`src/rtl/riscv_pipe_ctrl.sv`:
```
// riscv_pipe_ctrl: registered D->X control decode with scoreboard hazards and jump bubbles.
// Optional macro HAZARD_FWD_EN: forwarding with load-use-only stalls.
module riscv_pipe_ctrl #(
  parameter int WB_STAGES   = 2,
  parameter int JMP_BUBBLES = 1,
  parameter int FW          = $clog2(WB_STAGES + 1)
) (
  input  logic          clk,
  input  logic          rst_n,
  input  logic          f_valid,
  input  logic [31:0]   f_inst,
  output logic          f_ready,
  output logic          stall,
  input  logic          x_redirect,
  output logic          x_valid,
  output logic [31:0]   x_inst,
  output logic          x_regwen,
  output logic          x_memrw,
  output logic          x_asel,
  output logic          x_bsel,
  output logic [1:0]    x_wbsel,
  output logic [3:0]    x_store_mask,
  output logic [FW-1:0] x_fwd_a,
  output logic [FW-1:0] x_fwd_b
);

  localparam int NS = WB_STAGES + 1;

  logic [6:0] op;
  logic [4:0] rs1, rs2, rd;
  logic [2:0] f3;

  assign op  = f_inst[6:0];
  assign rd  = f_inst[11:7];
  assign f3  = f_inst[14:12];
  assign rs1 = f_inst[19:15];
  assign rs2 = f_inst[24:20];

  logic is_lui, is_auipc, is_jal, is_jalr, is_br;
  logic is_ld, is_st, is_opi, is_op;

  assign is_lui   = op == 7'b0110111;
  assign is_auipc = op == 7'b0010111;
  assign is_jal   = op == 7'b1101111;
  assign is_jalr  = op == 7'b1100111;
  assign is_br    = op == 7'b1100011;
  assign is_ld    = op == 7'b0000011;
  assign is_st    = op == 7'b0100011;
  assign is_opi   = op == 7'b0010011;
  assign is_op    = op == 7'b0110011;

  logic       d_regwen, d_memrw, d_asel, d_bsel;
  logic       use1, use2;
  logic [1:0] d_wbsel;
  logic [3:0] d_mask;

  always_comb begin
    d_regwen = 1'b0;
    d_memrw  = 1'b0;
    d_asel   = 1'b0;
    d_bsel   = 1'b1;
    d_wbsel  = 2'b01;
    d_mask   = 4'b0000;
    use1     = 1'b0;
    use2     = 1'b0;
    unique case (1'b1)
      is_op: begin
        d_regwen = 1'b1;
        d_bsel   = 1'b0;
        use1     = 1'b1;
        use2     = 1'b1;
      end
      is_opi: begin
        d_regwen = 1'b1;
        use1     = 1'b1;
      end
      is_ld: begin
        d_regwen = 1'b1;
        d_wbsel  = 2'b00;
        use1     = 1'b1;
      end
      is_st: begin
        d_memrw = 1'b1;
        use1    = 1'b1;
        use2    = 1'b1;
        case (f3)
          3'b000:  d_mask = 4'b0001;
          3'b001:  d_mask = 4'b0011;
          3'b010:  d_mask = 4'b1111;
          default: d_mask = 4'b0000;
        endcase
      end
      is_br: begin
        d_asel = 1'b1;
        use1   = 1'b1;
        use2   = 1'b1;
      end
      is_jal: begin
        d_regwen = 1'b1;
        d_asel   = 1'b1;
        d_wbsel  = 2'b10;
      end
      is_jalr: begin
        d_regwen = 1'b1;
        d_wbsel  = 2'b10;
        use1     = 1'b1;
      end
      is_lui:   d_regwen = 1'b1;
      is_auipc: begin
        d_regwen = 1'b1;
        d_asel   = 1'b1;
      end
      default: ;
    endcase
  end

  // Index 0 is X, index j is Mj.
  logic [NS-1:0] sb_v, sb_wen, sb_ld;
  logic [4:0]    sb_rd [NS];
  logic [NS-1:0] hit1, hit2;

  always_comb begin
    hit1 = '0;
    hit2 = '0;
    for (int i = 0; i < NS; i++) begin
      hit1[i] = sb_v[i] & sb_wen[i] & (sb_rd[i] != 5'd0)
              & use1 & (sb_rd[i] == rs1);
      hit2[i] = sb_v[i] & sb_wen[i] & (sb_rd[i] != 5'd0)
              & use2 & (sb_rd[i] == rs2);
    end
  end

  logic hazard;

`ifdef HAZARD_FWD_EN
  logic [FW-1:0] fa, fb;
  logic          unused_ok;

  assign hazard    = sb_ld[0] & (hit1[0] | hit2[0]);
  assign unused_ok = ^sb_ld[NS-1:1];

  // Oldest first so the youngest match wins; the last stage is write-through.
  always_comb begin
    fa = '0;
    fb = '0;
    for (int i = NS - 1; i >= 0; i--) begin
      if (hit1[i]) fa = (i >= WB_STAGES) ? '0 : FW'(i + 1);
      if (hit2[i]) fb = (i >= WB_STAGES) ? '0 : FW'(i + 1);
    end
  end
`else
  logic unused_ok;

  assign hazard    = |{hit1[WB_STAGES-1:0], hit2[WB_STAGES-1:0]};
  assign unused_ok = ^{sb_ld, hit1[WB_STAGES], hit2[WB_STAGES]};
  assign x_fwd_a   = '0;
  assign x_fwd_b   = '0;
`endif

  logic [2:0] cnt;
  logic       accept;

  assign f_ready  = ~hazard & (cnt == 3'd0);
  assign stall    = f_valid & ~f_ready;
  assign accept   = f_valid & f_ready & ~x_redirect;
  assign x_valid  = sb_v[0];
  assign x_regwen = sb_wen[0];

  always_ff @(posedge clk) begin
    if (!rst_n) begin
      sb_v         <= '0;
      sb_wen       <= '0;
      sb_ld        <= '0;
      for (int i = 0; i < NS; i++) sb_rd[i] <= '0;
      x_inst       <= '0;
      x_memrw      <= 1'b0;
      x_asel       <= 1'b0;
      x_bsel       <= 1'b0;
      x_wbsel      <= 2'b00;
      x_store_mask <= 4'b0000;
`ifdef HAZARD_FWD_EN
      x_fwd_a      <= '0;
      x_fwd_b      <= '0;
`endif
      cnt          <= 3'd0;
    end else begin
      for (int i = 1; i < NS; i++) begin
        sb_v[i]   <= sb_v[i-1];
        sb_wen[i] <= sb_wen[i-1];
        sb_ld[i]  <= sb_ld[i-1];
        sb_rd[i]  <= sb_rd[i-1];
      end
      if (accept) begin
        sb_v[0]      <= 1'b1;
        sb_wen[0]    <= d_regwen;
        sb_ld[0]     <= is_ld;
        sb_rd[0]     <= rd;
        x_inst       <= f_inst;
        x_memrw      <= d_memrw;
        x_asel       <= d_asel;
        x_bsel       <= d_bsel;
        x_wbsel      <= d_wbsel;
        x_store_mask <= d_mask;
`ifdef HAZARD_FWD_EN
        x_fwd_a      <= fa;
        x_fwd_b      <= fb;
`endif
      end else begin
        sb_v[0]      <= 1'b0;
        sb_wen[0]    <= 1'b0;
        sb_ld[0]     <= 1'b0;
        sb_rd[0]     <= 5'd0;
        x_inst       <= '0;
        x_memrw      <= 1'b0;
        x_asel       <= 1'b0;
        x_bsel       <= 1'b0;
        x_wbsel      <= 2'b00;
        x_store_mask <= 4'b0000;
`ifdef HAZARD_FWD_EN
        x_fwd_a      <= '0;
        x_fwd_b      <= '0;
`endif
      end
      if (x_redirect)
        cnt <= 3'd0;
      else if (accept && (is_jal || is_jalr))
        cnt <= 3'(JMP_BUBBLES);
      else if (cnt != 3'd0)
        cnt <= cnt - 3'd1;
    end
  end

endmodule

```
`config.mk`:
```
export PLATFORM = ihp-sg13g2
export DESIGN_NAME = riscv_pipe_ctrl
export DESIGN_NICKNAME = d
export VERILOG_FILES = /design/src/rtl/riscv_pipe_ctrl.sv
export SDC_FILE = /design/constraint.sdc
export NUM_CORES = 1
export LEC_CHECK = 0
export BUFFER_PORTS_ARGS = -buffer_cell sg13g2_buf_4
export CELL_PAD_IN_SITES_DETAIL_PLACEMENT = 1
export CELL_PAD_IN_SITES_GLOBAL_PLACEMENT = 1
export CORE_MARGIN = 20
export CORE_UTILIZATION = 35
export CTS_CLUSTER_SIZE = 8
export DETAILED_ROUTE_END_ITERATION = 16
export GPL_TIMING_DRIVEN = 0
export PLACE_DENSITY_LB_ADDON = 0.1
export SLEW_MARGIN = 5
export SYNTH_ARGS = -nofsm -noshare
export SYNTH_HDL_FRONTEND = slang
export SYNTH_SLANG_ARGS = --single-unit
```
`constraint.sdc`:
```
create_clock -name clk -period 1.5 [get_ports clk]
set_input_delay 0.225 -clock clk [delete_from_list [all_inputs] [get_ports clk]]
set_output_delay 0.225 -clock clk [all_outputs]
set_load 0.005 [all_outputs]
```
==> out/metrics.yaml, run 1 <==
ir_drop_mv: 5.29
crit_top_cell: "buf_8"
grt_start_max_net_pins: 17
grt_pass1_vias: 2311
synth_comb_area_leader: "simple AND/OR/NAND/NOR gates"
antenna_found_initial: 0
synth_commonest_cells: "57 x dfrbpq_1, 45 x nor3_1, 37 x inv_1, 19 x xor2_1, 12 x nor2_1"
wl_per_cell_um: 24.4
port_buffers: 79
crit_path_end_kind: "output port"
cts_tree: "built"
fillCellCount: 841
ys_warn_count: 1
dr_wl_metal4_um: 139
diodes: 0
crit_fanout: 4
htree_num_levels: 4
violations: "max-fanout violations, negative setup slack"
crit_buf_inv: 3
worstPathRequired_ns: 1.27
cp_top_family: "compound AO/OA/AOI/OAI gates"
critPathSlowestCell: "dfrbpq_2"
setup_viol: 4
worstHoldPathType: "primary input to flip-flop"
vias: 2126
avgSynthCellArea_um2: 18.6
yosysSeqAreaShare_pct: 59.1
synth_compound_area_share_pct: 3.72
ys_types: 31
track_usage_pct: 6.17
power_density_nw_per_um2: 486
wl_metal2_um: 6110
routed_wl_um: 10800
yosysTopAreaCell: "dfrbpq_1"
synth-xor-area-share_pct: 6.15
crit_arrival_ns: 1.44
ant_nets: 0
max_freq_ghz: 0.601
drive_above_1_share_pct: 37.6
period_minus_slack_ns: 1.66
worstPathCellList: "nor4_2, a221oi_1, a22oi_1, o21ai_1, buf_4, buf_8, nor2_2, buf_8"
synth_top_cell_area_share_pct: 59.1
slew_viol_final: 0
io_pins: 85
initial_core_util_pct: 36.0
synthTopCellsByArea: "dfrbpq_1 59%, nor3_1 8.6%, xor2_1 5.8%, inv_1 4.3%, nor4_2 2.3%"
place_congestion: 0.511
drtPass1Iterations: 5
highest_layer: "Metal5"
hold_viol: 0
holdWs_ns: 0.0474
drv_cap: 0
hold_buffers: 0
finalNonFillerCells: 444
ys_ff_latch: 57
setup.worst_path.start_class: "flip-flop"
setup_slack_ns: -0.164
synthCells: 254
drv_fanout: 1
core_um2: 13100
root_buffer: "buf_4"
cts_sinks: 57
worst_slew_pin_slew_ns: 0.265
synth.area.mux_share_pct: 0
synth_simple_gate_area_share_pct: 21.6
slew_headroom_pct: 89.4
dieHeight_um: 156
grt_pass1_wl_um: 15900
setup.worst_path.class: "flip-flop to output port"
yosysMostFrequentCell: "dfrbpq_1"
wl_metal3_um: 4550
dieArea_um2: 24400
nets: 475
drt-vias-per-instance: 4.79
first_iter_violations: 61
area_growth_pct: 58.1
taps: 0
cts_buffer_depth: 2
clock_latency_ns: 0.33
synthFlopType: "dfrbpq_1"
dp_cells: 402
syn_area_um2: 4720
gr-total-overflow: 0
post-route-period-util_pct: 111
skew_ns: 0.00650
die_w_um: 156
rsz0062_at_grt: "yes"
cts_buffers: 17
rows: 30
dp_hpwl_um: 8410
tns_ns: -0.321
drc: 0
outcome: "complete, but fails checks"
rrSetupSlack_ns: -0.03
power.leakage_nw: 374
cpPeakStageDelay_ns: 0.20
path_clk_slew_ns: 0.03
-- worst reg2reg max path: stages, from the launching register on --
cell      delay, ns
dfrbpq_2       0.20
nor4_2         0.18
buf_1          0.11
buf_2          0.08
buf_8          0.07
a21oi_2        0.05
nand4_1        0.07
buf_1          0.08
nand4_1        0.09
buf_4          0.12
buf_8          0.08
buf_16         0.07
buf_16         0.08
nor4_2         0.11
-- cells by family (layout without fill, tap and decap cells) --
kind of cell | Yosys count | count (layout)
AND/OR/NAND/NOR | 105 | 105
other | 2 | 61
buffers and inverters | 53 | 184
XOR/XNOR | 20 | 20
AO/OA/AOI/OAI | 17 | 17
flip-flops | 57 | 57
-- report_power, final --
part           switching (mW)  total (mW)  internal (mW)
Clock                   0.456        1.27          0.816
Sequential            0.00944        2.11           2.10
Combinational           0.116       0.253          0.136
Total                   0.582        3.63           3.05
-- state kept, by name (all words and copies together) (netlist names) --
name          count
sb_v              2
x_inst           32
x_wbsel           2
x_asel            1
x_memrw           1
x_bsel            1
sb_wen            2
cnt               3
sb_rd            10
x_store_mask      3
-- through the flow --
step           setup WS (ns)  total power [mW]  util, %  area, um2
3_5_place_dp          -0.231              2.33     48.5       6370
5_1_grt               -0.278              3.76     56.9       7470
2_1_floorplan          0.298              2.21        -       5150
3_3_place_gp         0.00563              2.32     48.0       6300
4_1_cts               -0.184              3.62     53.2       6980
6_report              -0.164              3.63     56.9       7470
-- what timing repair did --
action	4_1_cts	5_1_grt
setup buffers	15	8
setup endpoints to repair	21	45
resized for setup	18	63
pin swaps	10	14
-- cells in the final DEF, fill, tap and decap left out --
cell      Yosys  layout
a22oi_1       4       4
nand4_1       7       7
nand2_2       1       4
nor2_2        0       1
or3_1         1       1
nor2_1       12      11
tielo         1       4
dfrbpq_2      0       7
dfrbpq_1     57      50
xnor2_1       1       1
tiehi         1      57
buf_16        1       5
nor3_2        1      26
a21oi_1       5       4
a21oi_2       0       1
nor4_2        5       7
or2_1         1       1
nand2_1      10       7
nor3_1       45      20
a21o_1        1       1
nor4_1        6       4
buf_1         5      20
a221oi_1      2       2
xor2_1       19      19
nor2b_1       1       1
buf_2         5       3
buf_4         2      85
or2_2         1       1
buf_8         3      27
nand2b_1      2       2
and4_1        1       1
inv_1        37      44
o21ai_1       5       5
and2_1       11      11
-- path summary, 6_finish.rpt --
path	to	from	cells past startpoint
setup / recovery	f_ready	sb_rd[0][8]	8
hold / removal	x_inst[29]	f_inst[29]	3
setup reg to reg	x_store_mask[0]	sb_rd[0][8]	13
hold reg to reg	sb_v[1]	sb_v[0]	1
-- routing by layer --
| metal | up-vias | track usage [%] |
|---|---|---|
| Metal1 | 1199 | - |
| Metal2 | 896 | 15.8 |
| Metal3 | 28 | 9.60 |
| Metal4 | 3 | 0 |
| Metal5 | - | 0 |
-- area by class of cell --
cell class | instances | area [um2] | area share (%)
multi-input cells | 142 | 1710 | 22.9
flip-flops and latches | 57 | 2810 | 37.6
clock buffers | 17 | 392 | 5.25
inverters | 37 | 201 | 2.70
plain buffers | 16 | 307 | 4.11
tie cells | 61 | 443 | 5.93
clock inverters | 7 | 38.1 | 0.510
repair buffers | 107 | 1570 | 21.0
Note: power is estimated with default switching activity, not from simulation.
==> run 2, diff against run 1 <==
--- a/config.mk
+++ b/config.mk
@@ -5,6 +5,7 @@
 export SDC_FILE = /design/constraint.sdc
 export NUM_CORES = 1
 export LEC_CHECK = 0
+export ABC_AREA = 1
 export BUFFER_PORTS_ARGS = -buffer_cell sg13g2_buf_4
 export CELL_PAD_IN_SITES_DETAIL_PLACEMENT = 1
 export CELL_PAD_IN_SITES_GLOBAL_PLACEMENT = 1
==> run 2 against run 1 <==
Against the previous run: the flow finishes with violations (max-fanout violations); maximum frequency up 15%; register-to-register slack improved by 0.12 ns; combinational power shrank 8.3%; total power shrank 0.52%; clock power barely moved; clock skew barely moved; global-route usage is 0.49 points lower; first-iteration DRC count down 15%; worst hold slack gained 0.00097 ns; critical endpoint unchanged.
==> out/metrics.yaml, run 2 <==
hold_path_end: "x_inst[30]"
finalNonFillerCells: 417
worstPathCellList: "xor2_1, nor3_1, nand3_1, a21oi_2, nor2_2, buf_2, buf_8"
power_density_nw_per_um2: 528
ant_nets: 0
drive_above_1_share_pct: 40.0
min_from: "f_inst[30]"
grt_pass1_vias: 2056
place_congestion: 0.513
worstHoldPathType: "primary input to flip-flop"
first_iter_violations: 52
place_ws_ns: -0.574
root_buffer: "buf_4"
r2r_end: "sb_rd[0][1]"
dieHeight_um: 155
crit_arrival_ns: 1.23
rsz0062_at_grt: "yes"
outcome: "complete, but fails checks"
core_um2: 12500
setup.worst_path.start_class: "flip-flop"
slew_viol_final: 0
period_minus_slack_ns: 1.45
synth_top_cell_area_share_pct: 60.8
skew_ns: 0.00693
cts_sinks: 57
nets: 448
final_core_util_pct: 54.6
post-route-period-util_pct: 96.9
slew_headroom_pct: 91.7
path_clk_slew_ns: 0.03
yosysTopAreaCell: "dfrbpq_1"
power.leakage_nw: 369
rows: 29
layout_commonest_cell: "buf_4"
r2r-start: "sb_rd[0][7]"
ir_drop_mv: 7.56
grt_pass1_wl_um: 14300
dieArea_um2: 23900
drv_cap: 0
fillCellCount: 815
crit_buf_inv: 2
rrSetupSlack_ns: 0.09
port_buffers: 79
synthFlopType: "dfrbpq_1"
area_growth_pct: 48.9
diodes: 0
r2r_cells: 15
yosysSeqAreaShare_pct: 60.8
setup_slack_ns: 0.0468
cpPeakStageDelay_ns: 0.21
cts_buffer_depth: 2
largest_reg_flops: 32
max_freq_ghz: 0.688
gr-total-overflow: 0
drc: 0
initial_core_util_pct: 36.7
worstPathRequired_ns: 1.27
dr_wl_metal4_um: 48
clock_latency_ns: 0.33
drtPass1Iterations: 4
crit_fanout: 3
worstHoldPathCells: 2
avgSynthCellArea_um2: 19.1
dp_hpwl_um: 7570
ys_types: 27
track_usage_pct: 5.67
routed_wl_um: 9300
vias: 1825
crit_path_end_kind: "output port"
antenna_found_initial: 0
htree_num_levels: 4
top_register: "x_inst"
worst_slew_pin_slew_ns: 0.208
drv_fanout: 1
die_w_um: 155
setup.worst_path.class: "flip-flop to output port"
synthCells: 240
wl_per_cell_um: 22.3
grt_start_max_net_pins: 17
reg_top3: "x_inst (32), sb_rd (10)"
cp_top_family: "simple AND/OR/NAND/NOR gates"
drt-vias-per-instance: 4.38
setup_viol: 0
io_pins: 85
taps: 0
ys_warn_count: 1
wl_metal2_um: 5540
critPathSlowestCell: "dfrbpq_1"
yosysMostFrequentCell: "dfrbpq_1"
cts_buffers: 17
ys_ff_latch: 57
wl_metal3_um: 3700
synthTopCellsByArea: "dfrbpq_1 61%, nor2b_2 4.4%, nand2_1 3.6%, nor2_1 3.5%, nor2_2 3.3%"
dp_cells: 383
layout_common_cells: "79 x buf_4, 57 x tiehi, 49 x dfrbpq_1"
hold_viol: 0
synth_commonest_cells: "57 x dfrbpq_1, 24 x inv_1, 23 x nand2_1, 22 x nor2_1, 16 x nor2b_2"
cts_tree: "built"
violations: "max-fanout violations"
syn_area_um2: 4590
run 2: changes by cell type after synthesis, sizes merged, moves of 5 or more:
| cell | change |
|---|---|
| inv | -7 |
| nor3 | -36 |
| nand3 | +10 |
| nor2 | +24 |
| xor2 | -10 |
| nand4 | -7 |
| nor2b | +24 |
| and2 | -11 |
| nand2 | +18 |
| buf | -6 |
| xnor2 | +5 |
| nor4 | -10 |
run 2: area by class of cell:
| class | count | area [um2] | area share [%] |
|---|---|---|---|
| sequential | 57 | 2810 | 41.1 |
| multi-input combinational | 141 | 1420 | 20.8 |
| timing repair buffer | 94 | 1340 | 19.6 |
| tie | 61 | 443 | 6.48 |
| clock buffer | 17 | 392 | 5.73 |
| buffer | 10 | 210 | 3.08 |
| inverter | 30 | 183 | 2.68 |
| clock inverter | 7 | 38.1 | 0.557 |
run 2: power breakdown:
part | switching [mW] | total, mW | internal [mW]
clock | 0.457 | 1.27 | 0.816
sequential | 0.00927 | 2.11 | 2.10
combinational | 0.0966 | 0.232 | 0.136
total | 0.563 | 3.61 | 3.05
run 2: layer usage:
layer / track usage (%) / part of all wire [%]
Metal2: 14.9 / 60
Metal3: 8.53 / 40
Metal4: 0 / 0.52
Metal5: 0 / 0
run 2: worst max path at each step:
stage,cells past startpoint,slack (ns),end,startpoint
2_1_floorplan,13,0.39,sb_rd[0][2],f_inst[0]
3_3_place_gp,12,0.15,stall,f_inst[0]
3_5_place_dp,14,-0.57,sb_rd[0][1],f_inst[0]
4_1_cts,10,0.003,stall,sb_rd[0][7]
5_1_grt,10,-0.05,f_ready,sb_rd[0][3]
6_report,7,0.05,f_ready,sb_rd[0][5]
run 2: cells by family (layout without fill, tap and decap cells):
group	count (synthesis)	after routing	synth area share (%)
AO/OA/AOI/OAI	14	14	3.04
buffers and inverters	40	158	8.46
XOR/XNOR	15	15	4.74
other	2	61	0.316
flip-flops	57	57	60.8
AND/OR/NAND/NOR	112	112	22.6
run 2: through the flow:
step                      hold slack, ns  cell area, um2  TNS [ns]  power (mW)
after global routing              0.0117            6840    -0.200        3.74
after detailed placement           0.276            6200    -16.93        2.35
after floorplan                    0.268            5020         0        2.23
after global placement             0.275            6170         0        2.34
after CTS                         0.0413            6670         0        3.64
final                             0.0483            6840         0        3.61
run 2: what timing repair did:
| action | 4_1_cts | 5_1_grt |
|---|---|---|
| hold buffers | 0 | 0 |
| setup buffers | 1 | 9 |
| pin swaps | 2 | 11 |
| endpoints found under the setup margin | 38 | 31 |
| hold endpoints to repair | 0 | 0 |
| resized for setup | 13 | 19 |
